### config.mk
export PLATFORM = asap7
export DESIGN_NAME = gate_multi_fault_queued_flat
export DESIGN_NICKNAME = d
export VERILOG_FILES = /design/src/rtl/gate_multi_fault_queued_if.sv /design/src/rtl/gate_multi_fault_queued.sv /design/src/flat_wrapper.sv
export SDC_FILE = /design/constraint.sdc
export NUM_CORES = 1
export LEC_CHECK = 0
export ABC_CLOCK_PERIOD_IN_PS = 280
export BUFFER_PORTS_ARGS = -buffer_cell BUFx4_ASAP7_75t_R
export CAP_MARGIN = 20
export CORE_ASPECT_RATIO = 0.75
export CORE_MARGIN = 1.5
export CORE_UTILIZATION = 55
export CORNER = BC
export DETAILED_ROUTE_END_ITERATION = 10
export PLACE_DENSITY = 0.87
export SLEW_MARGIN = 20
export SYNTH_ARGS = -nofsm -noshare
export SYNTH_HDL_FRONTEND = slang
export SYNTH_SLANG_ARGS = --single-unit
export TNS_END_PERCENT = 30
### constraint.sdc
# times in ps, capacitances in fF
create_clock -name clk -period 280 [get_ports clk]
set_input_delay 56 -clock clk [delete_from_list [all_inputs] [get_ports clk]]
set_output_delay 56 -clock clk [all_outputs]
set_load 5 [all_outputs]
### src/rtl/gate_multi_fault_queued_if.sv
// Handshake bundle for gate_multi_fault_queued: gate inputs, mode select and fault trigger
// in one direction; pass pulse, queue status and overflow flag in the other.
interface gate_multi_fault_queued_if #(
    parameter int INPUT_COUNT = 2,
    parameter int QUEUE_DEPTH = 4
);
    localparam int PEND_W = $clog2(QUEUE_DEPTH + 1);

    logic [INPUT_COUNT-1:0] in;
    logic [1:0]             mode;
    logic                   fault_in;
    logic                   out;
    logic                   busy;
    logic                   overflow;
    logic [PEND_W-1:0]      pending;

    modport master (
        output in, mode, fault_in,
        input  out, busy, overflow, pending
    );

    modport slave (
        input  in, mode, fault_in,
        output out, busy, overflow, pending
    );
endinterface

### src/rtl/gate_multi_fault_queued.sv
// Faulty multi-input gate: fault_in pulses queue as triggers, each serviced by a small FSM that
// pulses out on a pass. Define GATE_FAULT_DET_MODES_EN to enable the AND/OR/XOR modes.
module gate_multi_fault_queued #(
    parameter int                    INPUT_COUNT = 2,
    parameter int                    LFSR_WIDTH  = 12,
    parameter logic [LFSR_WIDTH-1:0] LFSR_TAPS   = 12'h829,
    parameter logic [LFSR_WIDTH-1:0] RAND_SEED   = 12'hAAA,
    parameter int                    QUEUE_DEPTH = 4
) (
    input  logic clk,
    input  logic reset,
    input  logic logic_reset,
    gate_multi_fault_queued_if.slave bus
);
    localparam int PEND_W = $clog2(QUEUE_DEPTH + 1);
    localparam int CNT_W  = $clog2(INPUT_COUNT + 1);
    localparam logic [LFSR_WIDTH-1:0] LFSR_MAX = '1;
    localparam logic [LFSR_WIDTH-1:0] STEP     = LFSR_MAX / LFSR_WIDTH'(INPUT_COUNT);

    typedef enum logic [1:0] {S_IDLE, S_EVAL, S_PULSE} state_t;

    state_t                 state_q, state_d;
    logic [LFSR_WIDTH-1:0]  lfsr_q, lfsr_d;
    logic [LFSR_WIDTH-1:0]  threshold_q, threshold_d;
    logic [INPUT_COUNT-1:0] in_q, in_d;
    logic [1:0]             mode_q, mode_d;
    logic [1:0]             mode_sel;
    logic [PEND_W-1:0]      pending_q, pending_d;
    logic                   overflow_q, overflow_d;
    logic [CNT_W-1:0]       ones;
    logic                   pass;
    logic                   inc;
    logic                   dec;

`ifdef GATE_FAULT_DET_MODES_EN
    assign mode_sel = bus.mode;
`else
    // Mode port kept for pin compatibility; every trigger takes the weighted-random path.
    logic unused_mode;
    assign unused_mode = ^bus.mode;
    assign mode_sel    = 2'd0;
`endif

    always_comb begin
        ones = '0;
        for (int i = 0; i < INPUT_COUNT; i++) begin
            ones = ones + CNT_W'(bus.in[i]);
        end
    end

    // An all-zero register would stick forever, so it is reseeded instead of shifted.
    always_comb begin
        if (lfsr_q == '0) begin
            lfsr_d = RAND_SEED;
        end else begin
            lfsr_d = {lfsr_q[LFSR_WIDTH-2:0], ^(lfsr_q & LFSR_TAPS)};
        end
    end

    always_comb begin
        in_d        = in_q;
        mode_d      = mode_q;
        threshold_d = threshold_q;
        if ((bus.in != in_q) || (mode_sel != mode_q)) begin
            in_d        = bus.in;
            mode_d      = mode_sel;
            threshold_d = LFSR_WIDTH'(ones) * STEP;
        end
    end

    always_comb begin
        case (mode_q)
            2'd1:    pass = &in_q;
            2'd2:    pass = |in_q;
            2'd3:    pass = ^in_q;
            default: pass = (lfsr_q < threshold_q);
        endcase
    end

    assign inc = bus.fault_in;
    assign dec = (state_q == S_IDLE) && (pending_q != '0);

    always_comb begin
        state_d    = state_q;
        pending_d  = pending_q;
        overflow_d = overflow_q;
        case (state_q)
            S_IDLE:  if (pending_q != '0) state_d = S_EVAL;
            S_EVAL:  state_d = pass ? S_PULSE : S_IDLE;
            S_PULSE: state_d = S_IDLE;
            default: state_d = S_IDLE;
        endcase
        if (inc && !dec) begin
            if (pending_q == PEND_W'(QUEUE_DEPTH)) begin
                overflow_d = 1'b1;
            end else begin
                pending_d = pending_q + 1'b1;
            end
        end else if (!inc && dec) begin
            pending_d = pending_q - 1'b1;
        end
        // Trigger path clear wins over any same-cycle trigger, which is silently dropped.
        if (logic_reset) begin
            state_d    = S_IDLE;
            pending_d  = '0;
            overflow_d = 1'b0;
        end
    end

    always_ff @(posedge clk or negedge reset) begin
        if (!reset) begin
            state_q     <= S_IDLE;
            lfsr_q      <= RAND_SEED;
            threshold_q <= '0;
            in_q        <= '0;
            mode_q      <= 2'd0;
            pending_q   <= '0;
            overflow_q  <= 1'b0;
        end else begin
            state_q     <= state_d;
            lfsr_q      <= lfsr_d;
            threshold_q <= threshold_d;
            in_q        <= in_d;
            mode_q      <= mode_d;
            pending_q   <= pending_d;
            overflow_q  <= overflow_d;
        end
    end

    assign bus.out      = (state_q == S_PULSE);
    assign bus.busy     = (state_q != S_IDLE) || (pending_q != '0);
    assign bus.overflow = overflow_q;
    assign bus.pending  = pending_q;
endmodule

### src/flat_wrapper.sv
// flat-port wrapper written by rule: the top's interface ports become plain ports
module gate_multi_fault_queued_flat 
#(
    parameter int                    INPUT_COUNT = 2,
    parameter int                    LFSR_WIDTH  = 12,
    parameter logic [LFSR_WIDTH-1:0] LFSR_TAPS   = 12'h829,
    parameter logic [LFSR_WIDTH-1:0] RAND_SEED   = 12'hAAA,
    parameter int                    QUEUE_DEPTH = 4
)
  (clk, reset, logic_reset, bus_in, bus_mode, bus_fault_in, bus_out, bus_busy, bus_overflow, bus_pending);
  gate_multi_fault_queued_if #(.INPUT_COUNT(INPUT_COUNT), .QUEUE_DEPTH(QUEUE_DEPTH)) bus_i ();
  input  logic clk;
  input  logic reset;
  input  logic logic_reset;
  input wire logic [$bits(bus_i.in)-1:0] bus_in;
  input wire logic [$bits(bus_i.mode)-1:0] bus_mode;
  input wire logic [$bits(bus_i.fault_in)-1:0] bus_fault_in;
  output wire logic [$bits(bus_i.out)-1:0] bus_out;
  output wire logic [$bits(bus_i.busy)-1:0] bus_busy;
  output wire logic [$bits(bus_i.overflow)-1:0] bus_overflow;
  output wire logic [$bits(bus_i.pending)-1:0] bus_pending;
  assign bus_i.in = bus_in;
  assign bus_i.mode = bus_mode;
  assign bus_i.fault_in = bus_fault_in;
  assign bus_out = bus_i.out;
  assign bus_busy = bus_i.busy;
  assign bus_overflow = bus_i.overflow;
  assign bus_pending = bus_i.pending;
  gate_multi_fault_queued #(.INPUT_COUNT(INPUT_COUNT), .LFSR_WIDTH(LFSR_WIDTH), .LFSR_TAPS(LFSR_TAPS), .RAND_SEED(RAND_SEED), .QUEUE_DEPTH(QUEUE_DEPTH)) u_core (.clk(clk), .reset(reset), .logic_reset(logic_reset), .bus(bus_i));
endmodule
==> reports/metrics.csv, run 1 <==
stage,metric,value,unit
clocking,clock transition at the register clock pins on the worst setup and hold paths after CTS,28,ps
placement,hpwl dp,212.9,microns
detailed_routing,total M4 wirelength after detailed routing,28,microns
synth,Synth Instances,118,
floorplan,die span in y,7.833,microns
detailed_routing,M3 wirelength from detailed routing,137,microns
timing,max frequency,4474,MHz
synth,combined area of all synthesized cells,17.13,sq um
synth,number of distinct library cell variants in the gate-level netlist after synthesis,28,
timing,setup repair after global routing missed its margin,false,
critical_path,end point of the critical path,bus_busy,
detailed_routing,DR pass1 iterations,2,
critical_path,origin of the worst setup path,u_core.bus.pending[2]$_DFFE_PN0P_,
clocking,CTS buffer count,3,
timing,total negative setup slack,0,ps
timing,final worst-path cycle share,79.82,%
critical_path,Reg-to-Reg End,u_core.bus.pending[2]$_DFFE_PN0P_,
floorplan,top-level I/O count,14,
timing,final worst setup slack,56.51,ps
clocking,clock tree from TritonCTS,built,
clocking,total number of H-tree levels,1,
detailed_routing,Residual DRC,0,
placement,Post-Place Worst Slack,75.73,ps
detailed_routing,wire length on M2,95,microns
finish,Total Nets Final,162,
timing,final hold violation count,0,
grt,wire length of the first global-routing pass,459,microns
power_and_ir_drop,Pwr per Cell Area,18160,mW/mm^2
finish,"commonest non-fill, non-tap cells in the layout","23 x DFFASRHQNx1, 23 x TIEHIx1, 22 x INVx1, 11 x BUFx4, 10 x NAND2x1",
synth,Compound-Gate Fraction of Synth Area,14.04,%
synth,dominant combinational cell family by area after synthesis,simple AND/OR/NAND/NOR gates,
floorplan,core box area,29.50,sq um
outcome,status,"complete, no violations",
critical_path,nature of the critical path endpoint,output pin,
clocking,CTS root buffer,BUFx2,
detailed_routing,remaining number of nets flagged by the antenna check after routing,0,
critical_path,Slowest Stage Delay on Critical Path,59,ps
clocking,Sinks on Clock Net,23,
timing,worst-case clock skew,3.495,ps
synth,adder and majority cell fraction of the synthesized area,1.191,%
detailed_routing,mean routed wirelength per cell,1.457,microns
grt,vias in the first global route,1024,
critical_path,Reg2Reg Setup Slack,73,ps
critical_path,Critical Path RT,224,ps
clocking,clock latency on the worst-skew pair,35,ps
critical_path,arrival time reported for the critical path endpoint,167,ps
critical_path,class of the most critical setup path,reg -> out,
synth,share of the synthesized netlist area taken by xor and xnor gates,3.830,%
floorplan,Site Rows,17,
power_and_ir_drop,IR Drop Worst-Case VDD,5281,uV
clocking,Max Buffers Root-to-Sink,2,
placement,routability congestion estimate from global placement,0.4658,
timing,number of setup violations in the final report,0,
critical_path,beginning of the worst register-to-register path,u_core.bus.pending[1]$_DFFE_PN0P_,
floorplan,floorplan die area,73.97,sq um
synth,register area share after synthesis,50.89,%
power_and_ir_drop,static leakage,9.361,nW
critical_path,cell breakdown of the critical path,AND3x2 -> AND2x2 -> INVx1 -> BUFx4,
clocking,post-cts gate resize count,0,
grt,Congestion Overflow GR,0,
clocking,quantity of hold-fixing buffers added after cts,0,
critical_path,Critical-path top delay cell,DFFASRHQNx1,
synth,number of synthesized register bits,23,
finish,fraction of layout instances using a drive strength above 1,22.37,%
synth,area share of and/or/nand/nor cells after synthesis,22.89,%
finish,number of antenna diodes,0,
detailed_routing,vias after detailed routing,1140,
detailed_routing,via density per instance,6.129,
timing,worst slew pin tran,55.19,ps
critical_path,r2r worst-path depth,7,
finish,Syn-to-layout area delta,18.39,%
floorplan,DIE WIDTH,9.444,microns
placement,Port-buffer cells,11,
synth,Syn. warnings,1,
floorplan,initial core utilization,58.08,%
critical_path,Critical Path Source Type,flip-flop,
hold_path,class of the most critical hold timing path,in -> async,
detailed_routing,Initial DRC Count,20,
job,number of violations of the max-capacitance limit,0,
clocking,number of buffers inserted by post-CTS setup repair,0,
grt,pin count of the biggest net entering global routing,24,
detailed_routing,final wirelength,271,microns
timing,post-layout min period,223.5,ps
grt,Overall Global Routing Usage,4.849,%
critical_path,maximum fanout along the worst path,5,
timing,Max-slew headroom,82.75,%
synth,Mean Syn Cell Area,0.1452,sq um
timing,final count of pins violating max slew,0,
Yosys cell counts, drive strengths merged:
library cell | count | area (sq um)
AND2 | 7 | 0.6124
AND3 | 7 | 0.6269
AND4 | 4 | 0.4082
AND5 | 1 | 0.1166
AO21 | 9 | 0.7873
AO22 | 1 | 0.1312
AO221 | 1 | 0.1458
AO32 | 1 | 0.1166
AOI21 | 1 | 0.1166
BUF | 3 | 0.2187
DFFASRHQN | 23 | 8.719
FA | 1 | 0.2041
INV | 22 | 0.9623
NAND2 | 10 | 0.8748
NAND3 | 2 | 0.3208
NOR2 | 2 | 0.1750
OA21 | 4 | 0.4082
OA211 | 2 | 0.2333
OAI21 | 4 | 0.4666
OR2 | 1 | 0.08748
OR3 | 4 | 0.3937
OR4 | 3 | 0.3062
TIEHI | 1 | 0.04374
XNOR2 | 3 | 0.4957
XOR2 | 1 | 0.1604
cells by family after synthesis:
logic type	Yosys count
xor gates and xnor gates	4
and+or+nand+nor	41
buffers and inverters	25
adders and majority gates	1
other	1
AOI/OAI and AO/OA	23
DFF	23
worst min-delay path by stage:
stage / startpoint / endpoint
2_1_floorplan: reset / u_core.lfsr_q[11]$_DFF_PN1_
3_3_place_gp: u_core.lfsr_q[9]$_DFF_PN1_ / u_core.lfsr_q[10]$_DFF_PN0_
3_5_place_dp: u_core.lfsr_q[9]$_DFF_PN1_ / u_core.lfsr_q[10]$_DFF_PN0_
4_1_cts: bus_in[1] / u_core.in_q[1]$_DFFE_PN0P_
5_1_grt: reset / u_core.lfsr_q[2]$_DFF_PN0_
6_report: reset / u_core.lfsr_q[2]$_DFF_PN0_
metrics by stage:
stage          total power [W]  cell area [sq um]  util, %  cells  hold slack, ps
2_1_floorplan        0.0002763              18.09        -    140           30.21
3_3_place_gp         0.0003128              19.99    67.77    182           36.60
3_5_place_dp         0.0003163              19.99    67.77    182           38.27
4_1_cts              0.0003698              20.28    68.76    186           23.99
5_1_grt              0.0003824              20.28    68.76    186           21.61
6_report             0.0003683              20.28    68.76    186           22.45
sequential cells by signal, indices dropped and copies added (netlist names):
register,flops
u_core.lfsr_q,12
u_core.bus.pending,3
u_core.threshold_q,3
u_core.in_q,2
u_core.state_q,2
u_core.bus.overflow,1
where the power goes:
part / internal [W] / total [W] / switching (W)
registers: 0.000109 / 0.000128 / 0.0000193
clock network: 0.0000192 / 0.0000554 / 0.0000362
logic: 0.0000881 / 0.000185 / 0.0000964
worst max-delay path: cells and delay by family (launching register included):
family / cells / cell delay, ps
and+or+nand+nor: 2 / 47
buffers and inverters: 2 / 26
DFF: 1 / 59
per-layer routing:
metal | vias up | part of all wire [%] | global-route usage (%)
M3 | 75 | 51 | 9.411
M2 | 625 | 35 | 11.00
M1 | 429 | - | -
M6 | 0 | 0 | 0
M4 | 11 | 10 | 1.991
M7 | - | 0 | 0
M5 | 0 | 3.3 | 1.305
area by class of cell:
cell class,count,area [sq um]
Tap cell,34,0.9914
Timing Repair Buffer,11,1.123
Sequential cell,23,8.719
Fill cell,156,9.215
Inverter,22,0.9623
Clock buffer,4,0.2916
Multi-Input combinational cell,69,7.188
Tie cell,23,1.006
(Power assumes the default switching activity.)
==> run 2: changes to the inputs <==
--- a/config.mk
+++ b/config.mk
@@ -5,15 +5,16 @@
 export SDC_FILE = /design/constraint.sdc
 export NUM_CORES = 1
 export LEC_CHECK = 0
-export ABC_CLOCK_PERIOD_IN_PS = 280
+export ABC_AREA = 1
+export ABC_CLOCK_PERIOD_IN_PS = 190
 export BUFFER_PORTS_ARGS = -buffer_cell BUFx4_ASAP7_75t_R
 export CAP_MARGIN = 20
 export CORE_ASPECT_RATIO = 0.75
 export CORE_MARGIN = 1.5
-export CORE_UTILIZATION = 55
+export CORE_UTILIZATION = 52
 export CORNER = BC
 export DETAILED_ROUTE_END_ITERATION = 10
-export PLACE_DENSITY = 0.87
+export PLACE_DENSITY = 0.86
 export SLEW_MARGIN = 20
 export SYNTH_ARGS = -nofsm -noshare
 export SYNTH_HDL_FRONTEND = slang
==> constraint.sdc (replaced) <==
# times in ps, capacitances in fF
create_clock -name clk -period 190 [get_ports clk]
set_input_delay 38 -clock clk [delete_from_list [all_inputs] [get_ports clk]]
set_output_delay 38 -clock clk [all_outputs]
set_load 5 [all_outputs]
==> run 2 against run 1 <==
Flip-flop and latch count did not move. Global-route usage fell by 0.53 points. Cell area is 7.3% higher. Sequential power increased by 38%. Sequential share of layout area decreased by 2.9 points. Clock power up 53%. Power rose by 65%. Final cell count is 3.2% higher. Register-to-register slack worse by 71 ps. Count of clock-buffer cells in the layout down 1. Critical path type is now reg -> reg.
==> reports/metrics.csv, run 2 <==
stage,metric,value,unit,change
floorplan,initial core utilization,54.62,%,was 58.08%
floorplan,Site Rows,18,,was 17
clocking,clock latency on the worst-skew pair,37,ps,was 35 ps
timing,total negative setup slack,0,ps,unchanged
synth,Syn. warnings,1,,unchanged
synth,most frequently used cell type in the post-synthesis netlist,DFFASRHQNx1,,unchanged
critical_path,maximum fanout along the worst path,3,,was 5
job,number of violations of the max-capacitance limit,0,,unchanged
clocking,quantity of hold-fixing buffers added after cts,0,,unchanged
synth,biggest area consumer among synthesized cells,DFFASRHQNx1,,unchanged
synth,combined area of all synthesized cells,17.92,sq um,was 17.13 sq um
synth,top cell types by occurrence after synthesis,"23 x DFFASRHQNx1, 16 x INVx1, 8 x AOI21x1, 8 x NOR2x1, 8 x OAI21x1",,"was 23 x DFFASRHQNx1, 22 x INVx1, 10 x NAND2x1, 9 x AO21x1, 7 x AND2x2"
timing,worst slew pin tran,52.48,ps,was 55.19 ps
clocking,CTS buffer count,3,,unchanged
synth,Synth area leaders,"DFFASRHQNx1 49%, NAND2x2 5.7%, AOI21x1 5.2%, OAI21x1 5.2%, INVx1 3.9%",,"was DFFASRHQNx1 51%, INVx1 5.6%, NAND2x1 5.1%, AO21x1 4.6%, AND2x2 3.6%"
grt,vias in the first global route,993,,was 1024
synth,register area share after synthesis,48.66,%,was 50.89%
detailed_routing,DR pass1 iterations,2,,unchanged
timing,worst-case clock skew,4.039,ps,was 3.495 ps
synth,number of synthesized register bits,23,,unchanged
power_and_ir_drop,Pwr per Cell Area,27920,mW/mm^2,was 18160 mW/mm^2
outcome,status,"complete, no violations",,unchanged
grt,fraction of M2 tracks used by global routing,9.429,%,was 11.00%
critical_path,Reg2Reg Setup Slack,1,ps,was 73 ps
clocking,Max Buffers Root-to-Sink,2,,unchanged
clocking,total number of H-tree levels,1,,unchanged
critical_path,class of the most critical setup path,reg -> reg,,was reg -> out
placement,DP Area,21.07,sq um,was 19.99 sq um
floorplan,die span in y,8.084,microns,was 7.833 microns
detailed_routing,remaining number of nets flagged by the antenna check after routing,0,,unchanged
placement,hpwl dp,220,microns,was 212.9 microns
grt,most used routing layer,M2,,unchanged
critical_path,Critical Path Source Type,flip-flop,,unchanged
grt,wire length of the first global-routing pass,453,microns,was 459 microns
timing,final count of pins violating max slew,0,,unchanged
synth,"Top FF cell, synth",DFFASRHQNx1,,unchanged
detailed_routing,via density per instance,5.521,,was 6.129
detailed_routing,Initial DRC Count,26,,was 20
synth,number of distinct library cell variants in the gate-level netlist after synthesis,27,,was 28
timing,final worst-path cycle share,99.31,%,
power_and_ir_drop,IR Drop Worst-Case VDD,10490,uV,was 5281 uV
timing,Max-slew headroom,83.60,%,was 82.75%
synth,Mean Syn Cell Area,0.1572,sq um,was 0.1452 sq um
detailed_routing,vias after detailed routing,1060,,was 1140
finish,number of antenna diodes,0,,unchanged
timing,number of setup violations in the final report,0,,unchanged
floorplan,core box area,32.81,sq um,was 29.50 sq um
critical_path,Reg-to-Reg End,u_core.bus.pending[2]$_DFFE_PN0P_,,unchanged
critical_path,r2r worst-path depth,9,,was 7
timing,max frequency,5300,MHz,
placement,routability congestion estimate from global placement,0.4876,,was 0.4658
timing,post-layout min period,188.7,ps,
finish,Total Nets Final,166,,was 162
floorplan,floorplan die area,79.05,sq um,was 73.97 sq um
synth,share of async-settable or async-resettable flops after synthesis,100.0,%,unchanged
finish,fraction of layout instances using a drive strength above 1,33.33,%,was 22.37%
floorplan,DIE WIDTH,9.778,microns,was 9.444 microns
timing,hold_ws,2.229,ps,was 22.45 ps
clocking,clock tree from TritonCTS,built,,unchanged
grt,Overall Global Routing Usage,4.318,%,was 4.849%
critical_path,arrival time reported for the critical path endpoint,214,ps,was 167 ps
finish,flip-flop count of the largest register after layout,12,,unchanged
finish,register with the most flip-flops,u_core.lfsr_q,,unchanged
synth,Synth Instances,114,,was 118
detailed_routing,final wirelength,273,microns,was 271 microns
power_and_ir_drop,final total power,0.0006077,W,was 0.0003683 W
detailed_routing,Residual DRC,0,,unchanged
finish,Syn-to-layout area delta,21.48,%,was 18.39%
critical_path,nature of the critical path endpoint,flip-flop,,was output pin
grt,global routing usage on M3,8.885,%,was 9.411%
finish,"commonest non-fill, non-tap cells in the layout","23 x DFFASRHQNx1, 23 x TIEHIx1, 15 x INVx1, 10 x BUFx3, 9 x BUFx4",,"was 23 x DFFASRHQNx1, 23 x TIEHIx1, 22 x INVx1, 11 x BUFx4, 10 x NAND2x1"
critical_path,Critical Path RT,216,ps,was 224 ps
grt,routing usage on M4,1.366,%,was 1.991%
clocking,clock transition at the register clock pins on the worst setup and hold paths after CTS,31,ps,was 28 ps
detailed_routing,mean routed wirelength per cell,1.422,microns,was 1.457 microns
grt,pin count of the biggest net entering global routing,24,,unchanged
synth,share of the synthesized area in the top cell type,48.66,%,was 50.89%
finish,Final Cell Area,21.77,sq um,was 20.28 sq um
clocking,Sinks on Clock Net,23,,unchanged
hold_path,class of the most critical hold timing path,in -> async,,unchanged
placement,Port-buffer cells,11,,unchanged
timing,setup repair after global routing missed its margin,true,,was false
critical_path,beginning of the worst register-to-register path,u_core.bus.pending[0]$_DFFE_PN0P_,,was u_core.bus.pending[1]$_DFFE_PN0P_
power_and_ir_drop,static leakage,10.76,nW,was 9.361 nW
floorplan,top-level I/O count,14,,unchanged
timing,final hold violation count,0,,unchanged
clocking,CTS root buffer,BUFx2,,unchanged
grt,Congestion Overflow GR,0,,unchanged
run 2: changes by cell type after synthesis, sizes merged, moves of 4 or more:
cell   before  now
AOI21       1    8
AO21        9    1
NOR2        2    8
OA21        4    0
AND3        7    0
OAI21       4    8
OR3         4    0
run 2: critical path, cell delays in order (launching register included):
cell and delay, ps:
DFFASRHQNx1 49, AND2x4 20, AOI21x1 13, NOR2x1 16, INVx2 10, FAx1 18, BUFx3 20, NOR3x1 10
NOR2x1 11, OAI21x1 9
run 2: metal layers:
| layer | part of all wire [%] | vias up | wire [microns] |
|---|---|---|---|
| M3 | 51 | 54 | 139 |
| M2 | 34 | 580 | 94 |
| M4 | 9.2 | 16 | 25 |
| M7 | 0 | - | 0 |
| M5 | 4.8 | 0 | 13 |
| M6 | 0 | 0 | 0 |
| M1 | - | 410 | - |
run 2: layout make-up:
class | count | area [sq um]
Inverter | 20 | 1.021
Clock inverter | 1 | 0.08748
Multi-Input combinational cell | 65 | 7.640
Timing Repair Buffer | 21 | 2.027
Sequential cell | 23 | 8.719
Tie cell | 23 | 1.006
Fill cell | 155 | 11.04
Tap cell | 36 | 1.050
Clock buffer | 3 | 0.2187
run 2: how the worst max path moves through the flow:
stage	startpoint	cells after the start	end	slack, ps
2_1_floorplan	u_core.bus.pending[0]$_DFFE_PN0P_	9	u_core.bus.pending[2]$_DFFE_PN0P_	2
3_3_place_gp	u_core.bus.pending[0]$_DFFE_PN0P_	9	u_core.bus.pending[2]$_DFFE_PN0P_	8
3_5_place_dp	u_core.bus.pending[0]$_DFFE_PN0P_	9	u_core.bus.pending[2]$_DFFE_PN0P_	3
4_1_cts	u_core.bus.pending[0]$_DFFE_PN0P_	9	u_core.bus.pending[2]$_DFFE_PN0P_	0.05
5_1_grt	u_core.bus.pending[0]$_DFFE_PN0P_	9	u_core.bus.pending[2]$_DFFE_PN0P_	-2
6_report	u_core.bus.pending[0]$_DFFE_PN0P_	9	u_core.bus.pending[2]$_DFFE_PN0P_	1
run 2: metrics by stage:
stage               util (%)  setup slack, ps  std cells
detailed placement     64.22            3.048        184
finish                 66.36            1.314        192
global placement       64.22            7.500        184
global route           66.36           -2.176        192
floorplan                  -            2.179        136
CTS                    65.16          0.05494        188
run 2: timing repair:
| item | 4_1_cts | 5_1_grt |
|---|---|---|
| setup buffers | 0 | 4 |
| setup endpoints to repair | 0 | 6 |
| endpoints found under the hold margin | 0 | 0 |
| resized for setup | 0 | 3 |
run 2: kinds of logic after synthesis:
logic type	synth area share (%)
adder cells (fa/ha/maj)	1.139
flip-flops	48.66
AO/OA/AOI/OAI	12.69
buffers and inverters	8.462
other	0.2441
XOR/XNOR	4.475
AND/OR/NAND/NOR	24.33
run 2: where the power goes:
part | total, W | switching (W) | internal (W) | leakage [nW]
combinational | 0.000346 | 0.000194 | 0.000152 | 7.98
sequential | 0.000176 | 0.0000176 | 0.000159 | 2.59
clock | 0.0000849 | 0.0000596 | 0.0000253 | 0.196
==> run 3: changes to the inputs <==
--- a/config.mk
+++ b/config.mk
@@ -6,15 +6,15 @@
 export NUM_CORES = 1
 export LEC_CHECK = 0
 export ABC_AREA = 1
-export ABC_CLOCK_PERIOD_IN_PS = 190
+export ABC_CLOCK_PERIOD_IN_PS = 178
 export BUFFER_PORTS_ARGS = -buffer_cell BUFx4_ASAP7_75t_R
 export CAP_MARGIN = 20
 export CORE_ASPECT_RATIO = 0.75
 export CORE_MARGIN = 1.5
-export CORE_UTILIZATION = 52
+export CORE_UTILIZATION = 55
 export CORNER = BC
 export DETAILED_ROUTE_END_ITERATION = 10
-export PLACE_DENSITY = 0.86
+export PLACE_DENSITY = 0.77
 export SLEW_MARGIN = 20
 export SYNTH_ARGS = -nofsm -noshare
 export SYNTH_HDL_FRONTEND = slang
==> constraint.sdc (replaced) <==
# times in ps, capacitances in fF
create_clock -name clk -period 178 [get_ports clk]
set_input_delay 35.6 -clock clk [delete_from_list [all_inputs] [get_ports clk]]
set_output_delay 35.6 -clock clk [all_outputs]
set_load 5 [all_outputs]
==> run 3 against run 2 <==
The run now ends with negative setup slack unresolved. Via count is 0.94% higher. Power grew 11%. Critical endpoint is now bus_busy. Cell area is 2.0% higher. Non-clock buffer count rose by 2.
==> reports/metrics.csv, run 3 (synthesized netlist as in run 2, its figures left out) <==
stage,metric,value,unit,change
placement,cell count after placement,186,,was 184
grt,wire length of the first global-routing pass,450,microns,was 453 microns
clocking,CTS root buffer,BUFx2,,unchanged
finish,register with the most flip-flops,u_core.lfsr_q,,unchanged
power_and_ir_drop,final total power,0.0006723,W,was 0.0006077 W
clocking,total number of H-tree levels,1,,unchanged
grt,Overall Global Routing Usage,4.721,%,was 4.318%
critical_path,Reg2Reg Setup Slack,-12,ps,was 1 ps
power_and_ir_drop,static leakage,11.52,nW,was 10.76 nW
finish,Syn-to-layout area delta,23.92,%,was 21.48%
placement,hpwl dp,219.9,microns,was 220 microns
floorplan,core box area,29.99,sq um,was 32.81 sq um
critical_path,Reg-to-Reg End,u_core.bus.pending[2]$_DFFE_PN0P_,,unchanged
timing,max frequency,5244,MHz,
timing,worst-case clock skew,3.047,ps,was 4.039 ps
detailed_routing,remaining number of nets flagged by the antenna check after routing,0,,unchanged
critical_path,maximum fanout along the worst path,2,,was 3
finish,flip-flop count of the largest register after layout,12,,unchanged
critical_path,beginning of the worst register-to-register path,u_core.bus.pending[1]$_DFFE_PN0P_,,was u_core.bus.pending[0]$_DFFE_PN0P_
floorplan,floorplan die area,76.17,sq um,was 79.05 sq um
timing,final worst-path cycle share,107.1,%,
detailed_routing,Residual DRC,0,,unchanged
detailed_routing,DR pass1 iterations,2,,unchanged
detailed_routing,vias after detailed routing,1070,,was 1060
job,number of violations of the max-capacitance limit,0,,unchanged
power_and_ir_drop,Pwr per Cell Area,30270,mW/mm^2,was 27920 mW/mm^2
floorplan,top-level I/O count,14,,unchanged
finish,Final Core Density,74.04,%,was 66.36%
floorplan,DIE WIDTH,9.590,microns,was 9.778 microns
clocking,Sinks on Clock Net,23,,unchanged
grt,vias in the first global route,1016,,was 993
timing,number of setup violations in the final report,4,,was 0
finish,number of antenna diodes,0,,unchanged
hold_path,hold path startpoint,bus_in[0],,
detailed_routing,mean routed wirelength per cell,1.344,microns,was 1.422 microns
floorplan,initial core utilization,59.75,%,was 54.62%
critical_path,Critical Path Source Type,flip-flop,,unchanged
critical_path,r2r worst-path depth,10,,was 9
timing,final count of pins violating max slew,0,,unchanged
clocking,clock tree from TritonCTS,built,,unchanged
critical_path,Critical Path RT,142,ps,was 216 ps
timing,setup repair after global routing missed its margin,true,,unchanged
critical_path,arrival time reported for the critical path endpoint,155,ps,was 214 ps
finish,Total Nets Final,168,,was 166
clocking,Max Buffers Root-to-Sink,2,,unchanged
timing,worst slew pin tran,45.05,ps,was 52.48 ps
clocking,CTS buffer count,3,,unchanged
timing,post-layout min period,190.7,ps,
hold_path,hold depth,1,,
power_and_ir_drop,IR Drop Worst-Case VDD,9011,uV,was 10490 uV
outcome,violations in the final reports,negative setup slack,,
placement,Post-Place Worst Slack,-0.004968,ps,was 3.048 ps
timing,total negative setup slack,-24.77,ps,was 0 ps
placement,routability congestion estimate from global placement,0.4765,,was 0.4876
critical_path,class of the most critical setup path,reg -> out,,was reg -> reg
floorplan,die span in y,7.943,microns,was 8.084 microns
finish,fraction of layout instances using a drive strength above 1,36.08,%,was 33.33%
outcome,status,"complete, but fails checks",,"was complete, no violations"
detailed_routing,final wirelength,258,microns,was 273 microns
grt,Congestion Overflow GR,0,,unchanged
detailed_routing,Initial DRC Count,2,,was 26
finish,"commonest non-fill, non-tap cells in the layout","23 x DFFASRHQNx1, 23 x TIEHIx1, 12 x INVx1, 9 x BUFx4, 9 x BUFx3",,"was 23 x DFFASRHQNx1, 23 x TIEHIx1, 15 x INVx1, 10 x BUFx3, 9 x BUFx4"
floorplan,Site Rows,17,,was 18
timing,final hold violation count,0,,unchanged
critical_path,nature of the critical path endpoint,output pin,,was flip-flop
hold_path,Min-Delay Endpoint,u_core.in_q[0]$_DFFE_PN0P_,,
timing,final worst setup slack,-12.71,ps,was 1.314 ps
clocking,clock latency on the worst-skew pair,35,ps,was 37 ps
grt,pin count of the biggest net entering global routing,24,,unchanged
timing,Max-slew headroom,85.92,%,was 83.60%
hold_path,class of the most critical hold timing path,in -> reg,,was in -> async
finish,"count of placed standard cells in the final layout, fillers left out",192,,unchanged
clocking,clock transition at the register clock pins on the worst setup and hold paths after CTS,26,ps,was 31 ps
detailed_routing,via density per instance,5.573,,was 5.521
placement,Port-buffer cells,11,,unchanged
[run 3: worst max-delay path: stages (launching register included)]
cell and delay [ps]:
DFFASRHQNx1 49, AND2x4 20, BUFx3 15, NAND2x1 7
OR2x2 15, BUFx6f 13
[run 3: timing repair]
action / 4_1_cts / 5_1_grt
resized for setup: 5 / 6
setup endpoints to repair: 5 / 7
hold buffers: 0 / 0
setup buffers: 2 / 0
pin swaps: 3 / 4
[run 3: report_power, final]
group | switching (W) | leakage, nW | internal, W
registers | 0.0000176 | 2.59 | 0.000170
logic | 0.000217 | 8.76 | 0.000183
clock network | 0.0000558 | 0.174 | 0.0000302
[run 3: worst max-delay path by stage]
stage,cells past startpoint,to,startpoint
after floorplan,9,u_core.bus.pending[2]$_DFFE_PN0P_,u_core.bus.pending[0]$_DFFE_PN0P_
after global placement,9,u_core.bus.pending[2]$_DFFE_PN0P_,u_core.state_q[0]$_DFFE_PN0P_
after detailed placement,9,u_core.bus.pending[2]$_DFFE_PN0P_,u_core.state_q[0]$_DFFE_PN0P_
after CTS,5,bus_busy,u_core.bus.pending[1]$_DFFE_PN0P_
after global routing,10,u_core.bus.pending[2]$_DFFE_PN0P_,u_core.bus.pending[0]$_DFFE_PN0P_
final,5,bus_busy,u_core.bus.pending[0]$_DFFE_PN0P_
[run 3: routing by layer]
layer	vias to the layer above	GRT usage [%]	wire, microns	part of all wire (%)
M5	0	1.111	8	3.1
M4	10	2.139	23	8.9
M2	591	10.59	101	39
M6	0	0	0	0
M7	-	0	0	0
M3	55	9.177	124	48
M1	414	-	-	-
[run 3: cell type report]
cell class	count	area, sq um
sequential	23	8.719
clock buffer	4	0.2916
inverter	20	1.064
fill	136	7.786
tap	34	0.9914
multi-input combinational	65	7.698
timing repair buffer	23	2.435
tie	23	1.006
[run 3: metrics by stage]
stage	cell area [sq um]	hold WS, ps
2_1_floorplan	18.88	9.808
3_3_place_gp	21.42	34.29
3_5_place_dp	21.42	34.52
4_1_cts	21.97	3.195
5_1_grt	22.21	1.155
6_report	22.21	3.671
